`src/rtl/atc_pkg.sv`:
```
`default_nettype none
// ---------------------------------------------------------------------------
// atc_pkg: shared runway-controller codes, approach codes and FSM states.
// Rev 1.0
// ---------------------------------------------------------------------------
package atc_pkg;

  localparam logic [3:0] SIG_RWY_A = 4'b1010;
  localparam logic [3:0] SIG_RWY_B = 4'b1011;
  localparam logic [3:0] SIG_HOLD  = 4'b1101;

  localparam logic [1:0] APP_NORTH = 2'b00;
  localparam logic [1:0] APP_EAST  = 2'b01;
  localparam logic [1:0] APP_SOUTH = 2'b10;
  localparam logic [1:0] APP_WEST  = 2'b11;

  typedef enum logic [2:0] {
    IDLE   = 3'd0,
    ISSUE  = 3'd1,
    SAMPLE = 3'd2,
    DECIDE = 3'd3,
    HOLD   = 3'd4
  } state_t;

endpackage : atc_pkg
`default_nettype wire

```
`src/rtl/req_fifo.sv`:
```
`default_nettype none
// ---------------------------------------------------------------------------
// req_fifo: synchronous FIFO with head look-ahead and occupancy count.
// Rev 1.0
// ---------------------------------------------------------------------------
module req_fifo #(
  parameter int WIDTH = 2,
  parameter int DEPTH = 4
) (
  input  logic                   clk,
  input  logic                   rst_n,
  input  logic                   push,
  input  logic                   pop,
  input  logic [WIDTH-1:0]       din,
  output logic [WIDTH-1:0]       head,
  output logic [$clog2(DEPTH):0] count
);

  localparam int PW = $clog2(DEPTH);
  localparam int CW = PW + 1;
  localparam logic [CW-1:0] FULL = CW'(DEPTH);

  logic [WIDTH-1:0] mem_q [DEPTH];
  logic [PW-1:0]    wr_q;
  logic [PW-1:0]    rd_q;
  logic [CW-1:0]    count_q;
  logic             do_push;
  logic             do_pop;

  // Guard both ports so a misbehaving caller can never corrupt the pointers.
  assign do_push = push && (count_q != FULL);
  assign do_pop  = pop && (count_q != '0);

  always_ff @(posedge clk or negedge rst_n) begin
    if (!rst_n) begin
      wr_q    <= '0;
      rd_q    <= '0;
      count_q <= '0;
      for (int i = 0; i < DEPTH; i++) begin
        mem_q[i] <= '0;
      end
    end else begin
      if (do_push) begin
        mem_q[wr_q] <= din;
        wr_q        <= wr_q + PW'(1);
      end
      if (do_pop) begin
        rd_q <= rd_q + PW'(1);
      end
      case ({do_push, do_pop})
        2'b10:   count_q <= count_q + CW'(1);
        2'b01:   count_q <= count_q - CW'(1);
        default: count_q <= count_q;
      endcase
    end
  end

  assign head  = mem_q[rd_q];
  assign count = count_q;

endmodule : req_fifo
`default_nettype wire

```
`src/rtl/landing_request_queue.sv`:
```
`default_nettype none
// ---------------------------------------------------------------------------
// landing_request_queue: queues landing requests and strobes them to the
// runway controller, turning its response into grant / retry / reject.
// Rev 1.0
// ---------------------------------------------------------------------------
module landing_request_queue
  import atc_pkg::*;
#(
  parameter int DEPTH      = 4,
  parameter int RETRY_WAIT = 15,
  parameter int MAX_RETRY  = 3
) (
  input  logic                   clk,
  input  logic                   rst_n,
  input  logic                   req_valid,
  input  logic [1:0]             req_dir,
  output logic                   req_ready,
  output logic [1:0]             ctl_d,
  output logic                   ctl_en,
  input  logic [3:0]             ctl_signal,
  output logic                   grant_valid,
  output logic [1:0]             grant_dir,
  output logic                   grant_runway,
  output logic                   reject_valid,
  output logic [$clog2(DEPTH):0] count,
  output logic                   overflow
);

  localparam int CW = $clog2(DEPTH) + 1;
  localparam int WW = (RETRY_WAIT > 1) ? $clog2(RETRY_WAIT) : 1;
  localparam int TW = (MAX_RETRY > 1) ? $clog2(MAX_RETRY + 1) : 1;
  localparam logic [CW-1:0] DEPTH_C = CW'(DEPTH);

  state_t        state_q, state_d;
  logic          ctl_en_q, ctl_en_d;
  logic [1:0]    ctl_d_q, ctl_d_d;
  logic          grant_valid_q, grant_valid_d;
  logic [1:0]    grant_dir_q, grant_dir_d;
  logic          grant_runway_q, grant_runway_d;
  logic          reject_valid_q, reject_valid_d;
  logic [TW-1:0] tries_q, tries_d;
  logic [WW-1:0] wait_q, wait_d;
  logic          hold_q, hold_d;
  logic          overflow_q, overflow_d;

  logic          push;
  logic          pop;
  logic [1:0]    head;
  logic [CW-1:0] fifo_count;
  logic          granted;

  assign req_ready  = (fifo_count < DEPTH_C);
  assign push       = req_valid && req_ready;
  assign overflow_d = overflow_q | (req_valid & ~req_ready);
  assign granted    = (ctl_signal == SIG_RWY_A) || (ctl_signal == SIG_RWY_B);

  req_fifo #(
    .WIDTH (2),
    .DEPTH (DEPTH)
  ) u_fifo (
    .clk   (clk),
    .rst_n (rst_n),
    .push  (push),
    .pop   (pop),
    .din   (req_dir),
    .head  (head),
    .count (fifo_count)
  );

  // The response is captured on the edge that enters DECIDE, so the grant or
  // reject pulse and the pop are visible for the whole DECIDE cycle.
  always_comb begin
    state_d        = state_q;
    ctl_en_d       = 1'b0;
    ctl_d_d        = ctl_d_q;
    grant_valid_d  = 1'b0;
    grant_dir_d    = grant_dir_q;
    grant_runway_d = grant_runway_q;
    reject_valid_d = 1'b0;
    tries_d        = tries_q;
    wait_d         = wait_q;
    hold_d         = hold_q;
    pop            = 1'b0;

    case (state_q)
      IDLE: begin
        if (fifo_count != '0) begin
          state_d = ISSUE;
        end
      end
      ISSUE: begin
        state_d = SAMPLE;
      end
      SAMPLE: begin
        state_d = DECIDE;
        if (granted) begin
          pop            = 1'b1;
          grant_valid_d  = 1'b1;
          grant_dir_d    = head;
          grant_runway_d = ctl_signal[0];
          tries_d        = '0;
          hold_d         = 1'b0;
        end else if (tries_q == TW'(MAX_RETRY - 1)) begin
          pop            = 1'b1;
          reject_valid_d = 1'b1;
          tries_d        = '0;
          hold_d         = 1'b0;
        end else begin
          tries_d = tries_q + TW'(1);
          wait_d  = WW'(RETRY_WAIT - 1);
          hold_d  = 1'b1;
        end
      end
      DECIDE: begin
        state_d = hold_q ? HOLD : IDLE;
      end
      HOLD: begin
        if (wait_q == '0) begin
          state_d = ISSUE;
        end else begin
          wait_d = wait_q - WW'(1);
        end
      end
      default: begin
        state_d = IDLE;
      end
    endcase

    // Strobe outputs are registered from the next state to keep them glitch-free.
    if (state_d == ISSUE) begin
      ctl_en_d = 1'b1;
      ctl_d_d  = head;
    end
  end

  always_ff @(posedge clk or negedge rst_n) begin
    if (!rst_n) begin
      state_q        <= IDLE;
      ctl_en_q       <= 1'b0;
      ctl_d_q        <= 2'b00;
      grant_valid_q  <= 1'b0;
      grant_dir_q    <= 2'b00;
      grant_runway_q <= 1'b0;
      reject_valid_q <= 1'b0;
      tries_q        <= '0;
      wait_q         <= '0;
      hold_q         <= 1'b0;
      overflow_q     <= 1'b0;
    end else begin
      state_q        <= state_d;
      ctl_en_q       <= ctl_en_d;
      ctl_d_q        <= ctl_d_d;
      grant_valid_q  <= grant_valid_d;
      grant_dir_q    <= grant_dir_d;
      grant_runway_q <= grant_runway_d;
      reject_valid_q <= reject_valid_d;
      tries_q        <= tries_d;
      wait_q         <= wait_d;
      hold_q         <= hold_d;
      overflow_q     <= overflow_d;
    end
  end

  assign ctl_en       = ctl_en_q;
  assign ctl_d        = ctl_d_q;
  assign grant_valid  = grant_valid_q;
  assign grant_dir    = grant_dir_q;
  assign grant_runway = grant_runway_q;
  assign reject_valid = reject_valid_q;
  assign count        = fifo_count;
  assign overflow     = overflow_q;

endmodule : landing_request_queue
`default_nettype wire

```
`config.mk`:
```
export PLATFORM = asap7
export DESIGN_NAME = landing_request_queue
export DESIGN_NICKNAME = d
export VERILOG_FILES = /design/src/rtl/atc_pkg.sv /design/src/rtl/req_fifo.sv /design/src/rtl/landing_request_queue.sv
export SDC_FILE = /design/constraint.sdc
export NUM_CORES = 1
export LEC_CHECK = 0
export ABC_AREA = 0
export BUFFER_PORTS_ARGS = -buffer_cell BUFx2_ASAP7_75t_R
export CAP_MARGIN = 15
export CELL_PAD_IN_SITES_DETAIL_PLACEMENT = 1
export CELL_PAD_IN_SITES_GLOBAL_PLACEMENT = 1
export CORE_MARGIN = 1.5
export CORE_UTILIZATION = 45
export CORNER = BC
export CTS_CLUSTER_DIAMETER = 40
export DETAILED_ROUTE_END_ITERATION = 16
export GPL_TIMING_DRIVEN = 0
export PLACE_DENSITY = 0.77
export SYNTH_ARGS = -nofsm -noshare
export SYNTH_HDL_FRONTEND = slang
export SYNTH_HIERARCHICAL = 1
export SYNTH_MINIMUM_KEEP_SIZE = 0
export SYNTH_SLANG_ARGS = --single-unit
```
`constraint.sdc`:
```
# times in ps, capacitances in fF
create_clock -name clk -period 220 [get_ports clk]
set_input_delay 11 -clock clk [delete_from_list [all_inputs] [get_ports clk]]
set_output_delay 11 -clock clk [all_outputs]
set_load 5 [all_outputs]
```
`asap7_excerpts/config.mk`:
```
# From asap7/config.mk (excerpt)
# The design's config.mk overrides what is set with ?=.
export DONT_USE_CELLS          = *x1p*_ASAP7* *xp*_ASAP7*
export DONT_USE_CELLS          += SDF* ICG*
export PLACE_DENSITY ?= 0.60
export MIN_ROUTING_LAYER       ?= M2
export MIN_CLK_ROUTING_LAYER   ?= M4
export MAX_ROUTING_LAYER       ?= M7
```
`asap7_excerpts/tech.lef`:
```
# From asap7/lef/asap7_tech_1x_201209.lef (excerpt)
LAYER M2
  TYPE ROUTING ;
  DIRECTION HORIZONTAL ;
  WIDTH 0.018 ;
  PITCH 0.045 0.036 ;
END M2
LAYER M3
  TYPE ROUTING ;
  DIRECTION VERTICAL ;
  PITCH 0.036 ;
  WIDTH 0.018 ;
END M3
LAYER M4
  TYPE ROUTING ;
  DIRECTION HORIZONTAL ;
  PITCH 0.048 ;
  WIDTH 0.024 ;
END M4
LAYER M5
  TYPE ROUTING ;
  DIRECTION VERTICAL ;
  PITCH 0.048 ;
  WIDTH 0.024 ;
END M5
LAYER M6
  TYPE ROUTING ;
  DIRECTION HORIZONTAL ;
  PITCH 0.064 ;
  WIDTH 0.032 ;
END M6
LAYER M7
  TYPE ROUTING ;
  DIRECTION VERTICAL ;
  PITCH 0.064 ;
  WIDTH 0.032 ;
  TYPE ROUTING ;
  DIRECTION VERTICAL ;
END M7
# From asap7/lef/asap7sc7p5t_28_R_1x_220121a.lef (excerpt)
SITE asap7sc7p5t
  CLASS CORE ;
  SIZE 0.054 BY 0.270 ;
END asap7sc7p5t
```
`asap7_excerpts/setRC.tcl`:
```
# From asap7/setRC.tcl (excerpt)
# kohm/um and fF/um, for estimates until the routed wires are extracted.
set_layer_rc -layer M2 -resistance 4.62311E-02 -capacitance 1.84542E-01
set_layer_rc -layer M3 -resistance 3.63251E-02 -capacitance 1.53955E-01
set_layer_rc -layer M4 -resistance 2.03083E-02 -capacitance 1.89434E-01
set_layer_rc -layer M5 -resistance 1.93005E-02 -capacitance 1.71593E-01
set_layer_rc -layer M6 -resistance 1.18619E-02 -capacitance 1.76146E-01
set_layer_rc -layer M7 -resistance 1.25311E-02 -capacitance 1.47030E-01
set_wire_rc -signal -resistance 3.23151E-02 -capacitance 1.73323E-01
set_wire_rc -clock -resistance 5.13971E-02 -capacitance 1.44549E-01
```
`asap7_excerpts/cells.lib`:
```
/* Excerpt of the cell library that the flow read, with its values unchanged. Cells: for some kinds
   of gate, the type with the most total area after synthesis of run 1. It also covers part of the
   worst setup path after synthesis of run 1. Some of that path's arcs have their delay table, with
   only the index points near the path's slews and loads. Of an arc's conditions, only those that
   set its delay on the path are kept. The other tables are samples, cut to their first index
   points. All files have the units and conditions of the first. Everything else is left out. */
/* asap7/lib/NLDM/asap7sc7p5t_AO_RVT_FF_nldm_211120.lib.gz */
library (asap7sc7p5t_AO_RVT_FF_nldm_211120) {
  delay_model : table_lookup;
  capacitive_load_unit (1,ff);
  leakage_power_unit : "1pW";
  time_unit : "1ps";
  voltage_unit : "1V";
  nom_temperature : 0;
  nom_voltage : 0.77;
  operating_conditions (PVT_0P77V_0C) {
    process : 1;
    temperature : 0;
    voltage : 0.77;
  }
  lu_table_template (delay_template_7x7_x1) {
    variable_1 : input_net_transition;
    variable_2 : total_output_net_capacitance;
  }
  power_lut_template (power_template_7x7_x1) {
    variable_1 : input_transition_time;
    variable_2 : total_output_net_capacitance;
  }
  cell (AO21x1_ASAP7_75t_R) {
    area : 0.08748;
    leakage_power () {
      value : 82.0151;
    }
    pin (Y) {
      direction : output;
      function : "(A1 * A2) + (B)";
      timing () {
        related_pin : "B";
        timing_sense : positive_unate;
        timing_type : combinational;
        when : "(!A1 * A2)";
        cell_rise (delay_template_7x7_x1) {
          index_1 ("5, 10, 20");
          index_2 ("0.72, 1.44, 2.88");
          values ( \
            "10.343, 12.4777, 16.3956", \
            "11.8318, 13.9384, 17.8686", \
            "13.9533, 16.1035, 20.0729" \
          );
        }
      }
      internal_power () {
        related_pin : "B";
        when : "(!A1 * !A2)";
        rise_power (power_template_7x7_x1) {
          index_1 ("5, 10");
          index_2 ("0.72, 1.44, 2.88");
          values ( \
            "0.124563, 0.130423, 0.135505", \
            "0.118582, 0.123404, 0.128664" \
          );
        }
      }
    }
    pin (A1) {
      direction : input;
      capacitance : 0.620008;
      rise_capacitance : 0.620008;
      fall_capacitance : 0.611597;
    }
    pin (A2) {
      direction : input;
      capacitance : 0.634173;
      rise_capacitance : 0.634173;
      fall_capacitance : 0.634001;
    }
    pin (B) {
      direction : input;
      capacitance : 0.634463;
      rise_capacitance : 0.626818;
      fall_capacitance : 0.634463;
    }
  }
}
/* asap7/lib/NLDM/asap7sc7p5t_INVBUF_RVT_FF_nldm_220122.lib.gz */
library (asap7sc7p5t_INVBUF_RVT_FF_nldm_211120) {
  lu_table_template (delay_template_7x7_x1) {
    variable_1 : input_net_transition;
    variable_2 : total_output_net_capacitance;
  }
  cell (BUFx3_ASAP7_75t_R) {
    area : 0.08748;
    pin (Y) {
      direction : output;
      function : "A";
      timing () {
        related_pin : "A";
        timing_sense : positive_unate;
        timing_type : combinational;
        cell_fall (delay_template_7x7_x1) {
          index_1 ("10, 20");
          index_2 ("5.76, 11.52, 23.04");
          values ( \
            "18.1104, 22.91, 31.9999", \
            "21.196, 26.0084, 35.091" \
          );
        }
      }
    }
    pin (A) {
      direction : input;
      capacitance : 0.693513;
      rise_capacitance : 0.693366;
      fall_capacitance : 0.693513;
    }
  }
  cell (INVx1_ASAP7_75t_R) {
    area : 0.04374;
    leakage_power () {
      value : 32.6162;
    }
    pin (Y) {
      direction : output;
      function : "!A";
      timing () {
        related_pin : "A";
        timing_sense : negative_unate;
        timing_type : combinational;
        cell_rise (delay_template_7x7_x1) {
          index_1 ("10, 20");
          index_2 ("2.88, 5.76, 11.52");
          values ( \
            "12.5882, 20.1878, 35.2695", \
            "16.0743, 23.6779, 38.7117" \
          );
        }
      }
    }
    pin (A) {
      direction : input;
      capacitance : 0.683716;
      rise_capacitance : 0.683678;
      fall_capacitance : 0.683716;
    }
  }
}
/* asap7/lib/NLDM/asap7sc7p5t_OA_RVT_FF_nldm_211120.lib.gz */
library (asap7sc7p5t_OA_RVT_FF_nldm_211120) {
  lu_table_template (delay_template_7x7_x1) {
    variable_1 : input_net_transition;
    variable_2 : total_output_net_capacitance;
  }
  cell (OA211x2_ASAP7_75t_R) {
    area : 0.11664;
    pin (Y) {
      direction : output;
      function : "(A1 * B * C) + (A2 * B * C)";
      timing () {
        related_pin : "B";
        timing_sense : positive_unate;
        timing_type : combinational;
        when : "(A1 * A2 * C)";
        cell_fall (delay_template_7x7_x1) {
          index_1 ("5, 10, 20");
          index_2 ("1.44, 2.88, 5.76, 11.52");
          values ( \
            "25.5709, 28.4498, 33.0229, 40.6906", \
            "27.1545, 30.0301, 34.6137, 42.2793", \
            "30.2822, 33.1619, 37.7473, 45.4664" \
          );
        }
      }
    }
    pin (A1) {
      direction : input;
      capacitance : 0.541166;
      rise_capacitance : 0.536639;
      fall_capacitance : 0.541166;
    }
    pin (A2) {
      direction : input;
      capacitance : 0.570419;
      rise_capacitance : 0.570067;
      fall_capacitance : 0.570419;
    }
    pin (B) {
      direction : input;
      capacitance : 0.437017;
      rise_capacitance : 0.437017;
      fall_capacitance : 0.430291;
    }
    pin (C) {
      direction : input;
      capacitance : 0.447261;
      rise_capacitance : 0.447261;
      fall_capacitance : 0.439142;
    }
  }
}
/* asap7/lib/NLDM/asap7sc7p5t_SEQ_RVT_FF_nldm_220123.lib */
library (asap7sc7p5t_SEQ_RVT_FF_nldm_220123) {
  lu_table_template (delay_template_7x7) {
    variable_1 : input_net_transition;
    variable_2 : total_output_net_capacitance;
  }
  power_lut_template (passive_power_template_7x1) {
    variable_1 : input_transition_time;
  }
  cell (DFFASRHQNx1_ASAP7_75t_R) {
    area : 0.37908;
    leakage_power () {
      value : 190.671;
    }
    pin (QN) {
      direction : output;
      function : "IQN";
      timing () {
        related_pin : "CLK";
        timing_sense : non_unate;
        timing_type : rising_edge;
        cell_fall (delay_template_7x7) {
          index_1 ("5, 10");
          index_2 ("0.72, 1.44");
          values ( \
            "36.5224, 40.4407", \
            "38.0546, 41.9779" \
          );
        }
      }
    }
    pin (CLK) {
      direction : input;
      capacitance : 0.503152;
      rise_capacitance : 0.503152;
      fall_capacitance : 0.502958;
      internal_power () {
        when : "(!D * !RESETN * !SETN * !QN)";
        rise_power (passive_power_template_7x1) {
          index_1 ("5, 10, 20");
          values ( \
            "0.3345, 0.32966, 0.324972" \
          );
        }
      }
    }
    pin (D) {
      direction : input;
      capacitance : 0.623429;
      rise_capacitance : 0.623429;
      fall_capacitance : 0.620511;
    }
    pin (RESETN) {
      direction : input;
      capacitance : 0.802909;
      rise_capacitance : 0.802909;
      fall_capacitance : 0.800303;
    }
    pin (SETN) {
      direction : input;
      capacitance : 1.16446;
      rise_capacitance : 1.16211;
      fall_capacitance : 1.16446;
    }
    ff (IQN,IQNN) {
      clear : "!SETN";
      clocked_on : "CLK";
      next_state : "!D";
      preset : "!RESETN";
    }
  }
}
```
Cells and area after synthesis of run 1, for the excerpt's cell types
{"lib_cell": "DFFASRHQNx1", "count": 34, "area_um2": 12.889}
{"lib_cell": "AO21x1", "count": 17, "area_um2": 1.487}
{"lib_cell": "INVx1", "count": 27, "area_um2": 1.181}
{"lib_cell": "OA211x2", "count": 6, "area_um2": 0.700}
{"lib_cell": "BUFx3", "count": 2, "area_um2": 0.175}
{"lib_cell": "types not in the excerpt (25)", "count": 94, "area_um2": 9.390}
{"lib_cell": "total", "count": 180, "area_um2": 25.821}

Worst setup path after synthesis of run 1, arc by arc
OpenSTA, ideal clock, no wires.
{"block": "synth_path_start", "path_type": "register to register", "launch_clk_at_ps": 0.0}
{"lib_cell": "DFFASRHQNx1", "arc": "CLK -> QN", "edges": "rise -> fall", "in_slew_ps": 0.0, "fanout": 1, "load_cap_fF": 0.69, "cell_delay_ps": 34.8}
{"lib_cell": "BUFx3", "arc": "A -> Y", "edges": "fall -> fall", "in_slew_ps": 14.2, "fanout": 10, "load_cap_fF": 6.74, "cell_delay_ps": 20.2}
{"lib_cell": "INVx1", "arc": "A -> Y", "edges": "fall -> rise", "in_slew_ps": 14.4, "fanout": 5, "load_cap_fF": 7.80, "cell_delay_ps": 27.1}
{"lib_cell": "INVx1", "arc": "A -> Y", "edges": "rise -> fall", "in_slew_ps": 48.2, "fanout": 2, "load_cap_fF": 5.55, "cell_delay_ps": 28.3}
{"lib_cell": "AND2x2", "arc": "A -> Y", "edges": "fall -> fall", "in_slew_ps": 36.4, "fanout": 8, "load_cap_fF": 5.24, "cell_delay_ps": 29.7}
{"lib_cell": "AND2x2", "arc": "B -> Y", "edges": "fall -> fall", "in_slew_ps": 16.9, "fanout": 1, "load_cap_fF": 0.43, "cell_delay_ps": 16.2}
{"lib_cell": "OA211x2", "arc": "B -> Y", "edges": "fall -> fall", "in_slew_ps": 5.7, "fanout": 4, "load_cap_fF": 3.47, "cell_delay_ps": 29.6}
{"lib_cell": "NOR2x1", "arc": "B -> Y", "edges": "fall -> rise", "in_slew_ps": 16.3, "fanout": 1, "load_cap_fF": 0.63, "cell_delay_ps": 8.1}
{"lib_cell": "AO21x1", "arc": "B -> Y", "edges": "rise -> rise", "in_slew_ps": 10.3, "fanout": 1, "load_cap_fF": 0.62, "cell_delay_ps": 11.6}
{"block": "synth_capture", "arrival_ps": 205.7, "required_ps": 205.3, "path_slack_ps": -0.5}

==> results of run 1 <==
power by group through the flow:
stage	clock network, W	registers [W]	logic (W)
after floorplan	0	0.000464	0.000573
after global placement	0	0.000474	0.000652
after detailed placement	0	0.000477	0.000660
after CTS	0.000125	0.000465	0.000680
after global routing	0.000132	0.000468	0.000726
final	0.000124	0.000461	0.000691
logic make-up (layout without fill, tap and decap cells):
family	Yosys count	in the layout	share of synthesized area [%]
AOI/OAI and AO/OA	40	40	16.21
xor gates and xnor gates	8	8	5.025
and+or+nand+nor	60	60	21.51
other	2	34	0.3388
DFF	34	34	49.92
buffers and inverters	36	80	7.002
stage by stage:
step           area [um2]  cells  hold WS (ps)  TNS (ps)  worst slack (ps)
2_1_floorplan       27.24    212        -5.904         0             10.06
3_3_place_gp        30.34    287         25.78         0             2.182
3_5_place_dp        30.34    287         26.33   -0.6644           -0.6644
4_1_cts             31.90    308         2.132         0            0.6857
5_1_grt             32.09    310         1.432         0             2.462
6_report            32.09    310        0.8986         0             7.231
what timing repair did:
| action | in CTS | in global routing |
|---|---|---|
| setup buffers | 2 | 2 |
| resized for setup | 0 | 1 |
| endpoints found under the setup margin | 1 | 2 |
| endpoints found under the hold margin | 45 | 0 |
| pin swaps | 0 | 0 |
| hold buffers | 11 | 0 |
| cloned | 0 | 0 |
final timing paths:
| path | cells after the start | end | slack, ps |
|---|---|---|---|
| hold / removal | 2 | u_fifo/mem_q[3] | 0.9 |
| min in group clk | 4 | grant_runway | 3 |
| hold reg to reg | 1 | hold_q | 40 |
| max in group asynchronous | 2 | overflow | 197 |
| setup / recovery | 7 | u_fifo/count[2] | 7 |
| setup reg to reg | 7 | u_fifo/count[2] | 7 |
sequential cells by signal, indices dropped and copies added, names as in the netlist, 2 cells and up:
register	cells
u_fifo/rd_q	2
u_fifo/count	3
u_fifo/mem_q	8
state_q	3
tries_q	2
wait_q	4
u_fifo/wr_q	2
ctl_d	2
grant_dir	2
critical path, cell delays in order, from the launching register on:
cell	delay (ps)
DFFASRHQNx1	51
BUFx3	19
AND3x1	12
BUFx2	22
AO21x1	29
OR3x1	29
OR3x1	21
OA211x2	25
cell type report:
cell class	count	area [um2]
clock inverter	1	0.07290
buffer	4	0.3208
multi-input combinational	108	11.04
fill	415	23.02
timing repair buffer	36	2.683
tie	34	1.487
tap	54	1.575
sequential	34	12.89
inverter	32	1.516
clock buffer	7	0.5103
routing by layer:
metal / part of all wire [%] / routed length [um] / track usage, % / vias to the layer above
M1: - / - / - / 701
M2: 42 / 195 / 12.06 / 991
M3: 47 / 218 / 10.50 / 72
M4: 8.2 / 38 / 1.996 / 10
M5: 2.4 / 11 / 1.764 / 0
M6: 0 / 0 / 0 / 0
M7: 0 / 0 / 0 / -
layout by cell type (no fill, tap or decap), drive strengths merged:
cell type  instances
BUF               47
DFFASRHQN         34
TIEHI             34
INV               33
AO21              20
NAND2             14
AND3              12
AND2              10
NOR2               8
OR3                7
OA211              6
OR4                5
OAI21              5
OA21               5
XNOR2              5
XOR2               3
AOI21              2
AND4               1
OA31               1
OR5                1
AND5               1
AOI22              1
OR2                1
==> flow_summary.json, run 1 <==
{
  "outcome": "finished, final reports clean",
  "drive_gt1_share_pct": 37.50,
  "cts_buffers": 5,
  "synth_cells": 180,
  "power_density_mw_per_mm2": 39760,
  "die_area_um2": 111.8,
  "route.detailed.drc": 0,
  "hold_violations": 0,
  "io_buffers": 21,
  "yosys-top-cells-count": "DFFASRHQNx1, INVx1, AO21x1",
  "insertion_delay_ps": 38,
  "max_cap_viol_count": 0,
  "syn2layout_area_growth_pct": 24.28,
  "comb_power_share_pct": 54.1,
  "cp_max_fo": 8,
  "min_period_ps": 212.8,
  "synth_ff_type": "DFFASRHQNx1",
  "post_drt_wl_per_cell_um": 1.497,
  "cts_tree": "done",
  "vdd_ir_drop_max_mv": 6.095,
  "yosysTopAreaCellShare_pct": 49.92,
  "arrival_ps": 247,
  "avgSynthCellArea_um2": 0.1435,
  "p_clk_share_pct": 9.7,
  "io_pins": 22,
  "initialDrtViolationCount": 43,
  "max_freq_mhz": 4700,
  "track_usage_pct": 5.401,
  "grt_pass1_vias": 1749,
  "relSlewSlack_pct": 66.38,
  "firstDrtPassIters": 2,
  "synthTopCellsByArea": "DFFASRHQNx1, AO21x1, INVx1",
  "yosysSeqAreaShare_pct": 49.92,
  "clk_pin_slew_ps": 23,
  "r2r_start": "state_q[2]",
  "p_leak_nw": 15.76,
  "root_buffer": "BUFx2",
  "dieWidth_um": 10.57,
  "grt_max_degree": 35,
  "h-tree-depth": 2,
  "p_total_w": 0.001276,
  "initial_core_util_pct": 46.85,
  "clock-sinks": 34,
  "synth_most_common_cell": "DFFASRHQNx1",
  "wl_um": 464,
  "cp-start-kind": "flip-flop",
  "yosysTopAreaCell": "DFFASRHQNx1",
  "clock_skew_ps": 3.950,
  "globalplace.congestion": 0.5319,
  "intPower_w": 0.0007619,
  "worstSetupEndpointType": "flip-flop",
  "worstPathRequired_ps": 254,
  "die_h_um": 10.57,
  "synth_cell_types": 30,
  "rsz0062_at_grt": "no",
  "hpwl_um": 345.6,
  "setup_viol": 0,
  "p_sw_w": 0.0005140,
  "overflow": 0,
  "fin_nets": 264,
  "vias_per_cell": 5.723,
  "synth_seq_cells": 34,
  "fin_crit_sh_pct": 96.71,
  "core_um2": 55.11,
  "hold_class": "in -> async",
  "via_count": 1774,
  "power_switching_share_pct": 40.28,
  "clock_path_buffers": 2,
  "crit_start": "state_q[2]",
  "p_seq_share_pct": 36.2,
  "async_flop_share_pct": 100.0,
  "slew_viol_final": 0,
  "rows": 27,
  "utilization_pct": 58.23,
  "diodes": 0,
  "drtAntennaViolNets": 0,
  "crit_type": "reg -> reg",
  "tightest_slew_ps": 107.6,
  "grt_pass1_wl_um": 776,
  "syn_area_um2": 25.82,
  "ys.warnings.count": 33
}
Note: power is estimated with default switching activity, not from simulation.
==> run 2: changes to the inputs <==
- CORE_MARGIN: 1.5 -> 2
==> run 2 against run 1 <==
Core utilization grew 1.2 points. Count of clock-buffer cells in the layout increased by 1. Register-to-register slack is essentially flat. Largest cell class unchanged.
==> flow_summary.json, run 2 (synthesis gave the netlist of run 1 again) <==
{
  "outcome": "finished, final reports clean",
  "drive_gt1_share_pct": 38.37,
  "p_leak_nw": 16.18,
  "firstDrtPassIters": 3,
  "syn2layout_area_growth_pct": 25.97,
  "grt_max_degree": 35,
  "max_freq_mhz": 4677,
  "vdd_ir_drop_max_mv": 6.540,
  "p_sw_w": 0.0005193,
  "grt_pass1_wl_um": 859,
  "rsz0062_at_grt": "no",
  "worstPathRequired_ps": 254,
  "cp_cell_sequence": "BUFx3 > AND3x1 > BUFx2 > AO21x2 > OR3x1 > OR3x1 > OA211x2",
  "cp_slowest_stage_delay_ps": 51,
  "tns_ps": 0,
  "largest_register": "u_fifo/mem_q",
  "arrival_ps": 248,
  "fin_crit_sh_pct": 97.20,
  "wl_m2_um": 182,
  "h-tree-depth": 2,
  "crit_type": "reg -> reg",
  "grt_pass1_vias": 1791,
  "power_density_mw_per_mm2": 40860,
  "crit_slowest_cell": "DFFASRHQNx1",
  "largest_reg_flops": 8,
  "mostFrequentLayoutCell": "BUFx2",
  "crit_buf_inv": 2,
  "diodes": 0,
  "power_switching_share_pct": 39.07,
  "drtAntennaViolNets": 0,
  "hold_class": "in -> reg",
  "route.m3.wl_um": 287,
  "die_area_um2": 134.0,
  "insertion_delay_ps": 38,
  "p_seq_share_pct": 34.8,
  "die_h_um": 11.57,
  "hpwl_um": 387.7,
  "p_clk_share_pct": 12.3,
  "io_pins": 22,
  "clock-sinks": 34,
  "wl_um": 512,
  "tightest_slew_ps": 120.1,
  "slew_viol_final": 0,
  "cts_buffers": 5,
  "holdWs_ps": 3.829,
  "cp_max_fo": 8,
  "worstSetupEndpointType": "flip-flop",
  "io_buffers": 21,
  "root_buffer": "BUFx2",
  "fin_nets": 266,
  "comb_power_share_pct": 52.9,
  "intPower_w": 0.0008097,
  "globalplace.congestion": 0.5422,
  "max_cap_viol_count": 0,
  "overflow": 0,
  "clock_skew_ps": 3.301,
  "initialDrtViolationCount": 26,
  "cts_tree": "done",
  "vias_per_cell": 5.772,
  "hold_violations": 0,
  "mostFrequentLayoutCells": "BUFx2, DFFASRHQNx1, TIEHIx1",
  "crit_top_cell": "OR3x1",
  "dieWidth_um": 11.57,
  "cp_top_family": "simple AND/OR/NAND/NOR gates",
  "post_drt_wl_per_cell_um": 1.641,
  "clk_pin_slew_ps": 23,
  "top_regs": "u_fifo/mem_q (8), wait_q (4)",
  "core_um2": 54.72,
  "clock_path_buffers": 2,
  "track_usage_pct": 4.956,
  "rows": 27,
  "routed-wl-m4_um": 30,
  "setup_viol": 0,
  "cp-start-kind": "flip-flop",
  "min_period_ps": 213.8,
  "route.detailed.drc": 0,
  "relSlewSlack_pct": 62.46,
  "initial_core_util_pct": 47.19,
  "via_count": 1801
}
[run 2: final cells by class]
cell class / count / area, um2
Buffer: 4 / 0.3208
Clock buffer: 8 / 0.8456
Timing Repair Buffer: 38 / 2.843
Tap cell: 54 / 1.575
Tie cell: 34 / 1.487
Inverter: 32 / 1.516
Fill cell: 424 / 22.19
Sequential cell: 34 / 12.89
Multi-Input combinational cell: 108 / 11.05
[run 2: per-layer routing]
layer | share of wire (%) | global-route usage, % | vias up
M1 | - | - | 704
M7 | 0 | 0 | -
M6 | 0 | 0 | 0
M2 | 36 | 9.460 | 1013
M4 | 5.9 | 1.948 | 16
M3 | 56 | 11.11 | 68
M5 | 2.3 | 1.395 | 0
[run 2: worst paths after layout]
check                                    from         endpoint  slack [ps]  cells past startpoint
worst max-delay path               state_q[2]  u_fifo/count[2]           6                      7
worst min-delay path            ctl_signal[0]     grant_runway           4                      4
worst max register to register     state_q[2]  u_fifo/count[2]           6                      7
worst min register to register         hold_q           hold_q          39                      1
max in group asynchronous               rst_n        wait_q[2]         179                      3
min in group asynchronous               rst_n     reject_valid           7                      3
[run 2: worst min-delay path, stage by stage]
cell    delay [ps]
BUFx2           11
BUFx2           12
AND3x1          10
AO21x1          12
[run 2: repair_timing]
item                                   CTS  global route
setup buffers                            4             1
hold buffers                            11             1
setup endpoints to repair                1             1
gates resized for setup                  0             2
endpoints found under the hold margin   45             4
[run 2: power by group through the flow]
stage               Combinational (W)  Sequential [W]  Clock (W)
global route                 0.000737        0.000471   0.000172
finish                       0.000702        0.000463   0.000164
detailed placement           0.000666        0.000476          0
global placement             0.000652        0.000472          0
CTS                          0.000699        0.000464   0.000166
floorplan                    0.000573        0.000464          0
[run 2: through the flow]
stage | utilization [%] | cells | setup slack [ps] | instance area [um2] | total power (W)
floorplan | - | 212 | 10.06 | 27.24 | 0.001037
global placement | 55.45 | 287 | 3.424 | 30.34 | 0.001124
detailed placement | 55.45 | 287 | 0.1635 | 30.34 | 0.001142
CTS | 59.10 | 310 | 2.516 | 32.34 | 0.001330
global route | 59.45 | 312 | 1.587 | 32.53 | 0.001379
finish | 59.45 | 312 | 6.170 | 32.53 | 0.001329
==> run 3: changes to the inputs <==
- CTS_BUF_LIST: unset -> BUFx8_ASAP7_75t_R
==> run 3 against run 2 <==
Cell count shrank 1.9%. Wire length down 2.7%. Register-to-register slack hardly changed. Global-route usage shrank 0.21 points. First-iteration DRC count rose by 35%. Core utilization decreased by 0.21 points. Total power up 3.6%. Combinational power about the same. Clock power up 26%. Critical path type unchanged. Critical endpoint unchanged. Largest cell class unchanged. Largest power group unchanged. Highest routed layer unchanged.
==> flow_summary.json, run 3 (synthesis gave the netlist of run 1 again) <==
{
  "power_switching_share_pct": 38.05,
  "route.detailed.drc": 0,
  "worstSetupEndpointType": "flip-flop",
  "mostFrequentLayoutCells": "DFFASRHQNx1, TIEHIx1, BUFx2",
  "intPower_w": 0.0008528,
  "rsz0062_at_grt": "no",
  "hpwl_um": 387.7,
  "min_period_ps": 212.5,
  "clock_skew_ps": 1.775,
  "diodes": 0,
  "core_um2": 54.72,
  "crit_type": "reg -> reg",
  "power_density_mw_per_mm2": 42480,
  "clock_path_buffers": 2,
  "via_count": 1748,
  "drtAntennaViolNets": 0,
  "cp_max_fo": 8,
  "p_sw_w": 0.0005238,
  "post_drt_wl_per_cell_um": 1.627,
  "top_regs": "u_fifo/mem_q (8), wait_q (4)",
  "utilization_pct": 59.23,
  "insertion_delay_ps": 36,
  "drive_gt1_share_pct": 36.51,
  "cp_slowest_stage_delay_ps": 51,
  "max_cap_viol_count": 0,
  "comb_power_share_pct": 51.1,
  "globalplace.congestion": 0.5422,
  "cp_cell_sequence": "BUFx3 > AND3x1 > BUFx2 > AO21x2 > OR3x1 > OR3x1 > OA211x2",
  "slew_viol_final": 0,
  "hold_violations": 0,
  "largest_reg_flops": 8,
  "fin_crit_sh_pct": 96.61,
  "cp_top_family": "simple AND/OR/NAND/NOR gates",
  "cts_tree": "done",
  "p_seq_share_pct": 33.9,
  "largest_register": "u_fifo/mem_q",
  "wl_um": 498,
  "grt_pass1_vias": 1760,
  "crit_top_cell": "OR3x1",
  "vias_per_cell": 5.712,
  "io_buffers": 21,
  "max_freq_mhz": 4705,
  "crit_slowest_cell": "DFFASRHQNx1",
  "cp-start-kind": "flip-flop",
  "p_leak_nw": 16.32,
  "h-tree-depth": 2,
  "firstDrtPassIters": 3,
  "root_buffer": "BUFx8",
  "grt_pass1_wl_um": 832,
  "worstPathRequired_ps": 251,
  "hold_class": "in -> reg",
  "cts_buffers": 5,
  "relSlewSlack_pct": 66.12,
  "tightest_slew_ps": 108.4,
  "clk_pin_slew_ps": 11,
  "crit_buf_inv": 2,
  "outcome": "finished, final reports clean",
  "p_clk_share_pct": 15.0,
  "die_area_um2": 134.0,
  "clock-sinks": 34,
  "fin_nets": 260,
  "setup_viol": 0,
  "overflow": 0,
  "tns_ps": 0,
  "dieWidth_um": 11.57,
  "initialDrtViolationCount": 35,
  "die_h_um": 11.57,
  "vdd_ir_drop_max_mv": 7.983,
  "rows": 27,
  "io_pins": 22,
  "track_usage_pct": 4.746,
  "arrival_ps": 244,
  "grt_max_degree": 35,
  "syn2layout_area_growth_pct": 25.52,
  "initial_core_util_pct": 47.19
}
-- run 3: cell count changes in the layout (fill, tap and decap cells not counted), sizes merged --
cell,delta
BUF,-8
INV,+2
-- run 3: cell type report --
cell class | instances | area [um2]
repair buffers | 32 | 2.420
inverters | 32 | 1.516
flip-flops and latches | 34 | 12.89
tie cells | 34 | 1.487
multi-input cells | 108 | 11.05
fillers | 412 | 22.31
plain buffers | 4 | 0.3208
clock buffers | 6 | 1.050
clock inverters | 2 | 0.1021
well taps | 54 | 1.575
-- run 3: power by group through the flow --
| stage | logic (W) | registers, W | clock network, W |
|---|---|---|---|
| CTS | 0.000691 | 0.000468 | 0.000209 |
| floorplan | 0.000573 | 0.000464 | 0 |
| global placement | 0.000652 | 0.000472 | 0 |
| global route | 0.000737 | 0.000474 | 0.000213 |
| detailed placement | 0.000666 | 0.000476 | 0 |
| finish | 0.000704 | 0.000466 | 0.000207 |
-- run 3: repair_timing --
item,CTS,global route
endpoints found under the setup margin,1,1
setup buffers,3,3
hold buffers,5,0
resized for setup,0,2
hold endpoints to repair,42,0
-- run 3: worst reg2reg max path, stage by stage, from the launching register on --
cell and delay, ps:
DFFASRHQNx1 51, BUFx3 19, AND3x1 12, BUFx2 21
AO21x2 29, OR3x1 29, OR3x1 22, OA211x2 26
-- run 3: final timing paths --
check	slack (ps)	cells past startpoint	startpoint	to
worst max-delay path	7	7	state_q[2]	u_fifo/count[2]
worst min register to register	40	1	hold_q	hold_q
worst min-delay path	0.5	3	req_valid	overflow
max in group asynchronous	194	2	rst_n	wait_q[1]
worst max register to register	7	7	state_q[2]	u_fifo/count[2]
min in group asynchronous	5	2	rst_n	reject_valid
-- run 3: layer usage --
| metal | GRT usage (%) | wire [um] |
|---|---|---|
| M7 | 0 | 0 |
| M6 | 0 | 0 |
| M5 | 1.122 | 10 |
| M4 | 1.771 | 30 |
| M3 | 10.88 | 278 |
| M2 | 9.041 | 179 |
-- run 3: per-stage QoR --
step	hold slack [ps]	total power [W]	area [um2]	cells	setup slack (ps)
global placement	25.69	0.001124	30.34	287	3.424
global route	0.06784	0.001425	32.41	306	2.292
detailed placement	26.22	0.001142	30.34	287	0.1635
floorplan	-5.904	0.001037	27.24	212	10.06
CTS	0.3964	0.001368	32.12	303	2.774
finish	0.5271	0.001377	32.41	306	7.454
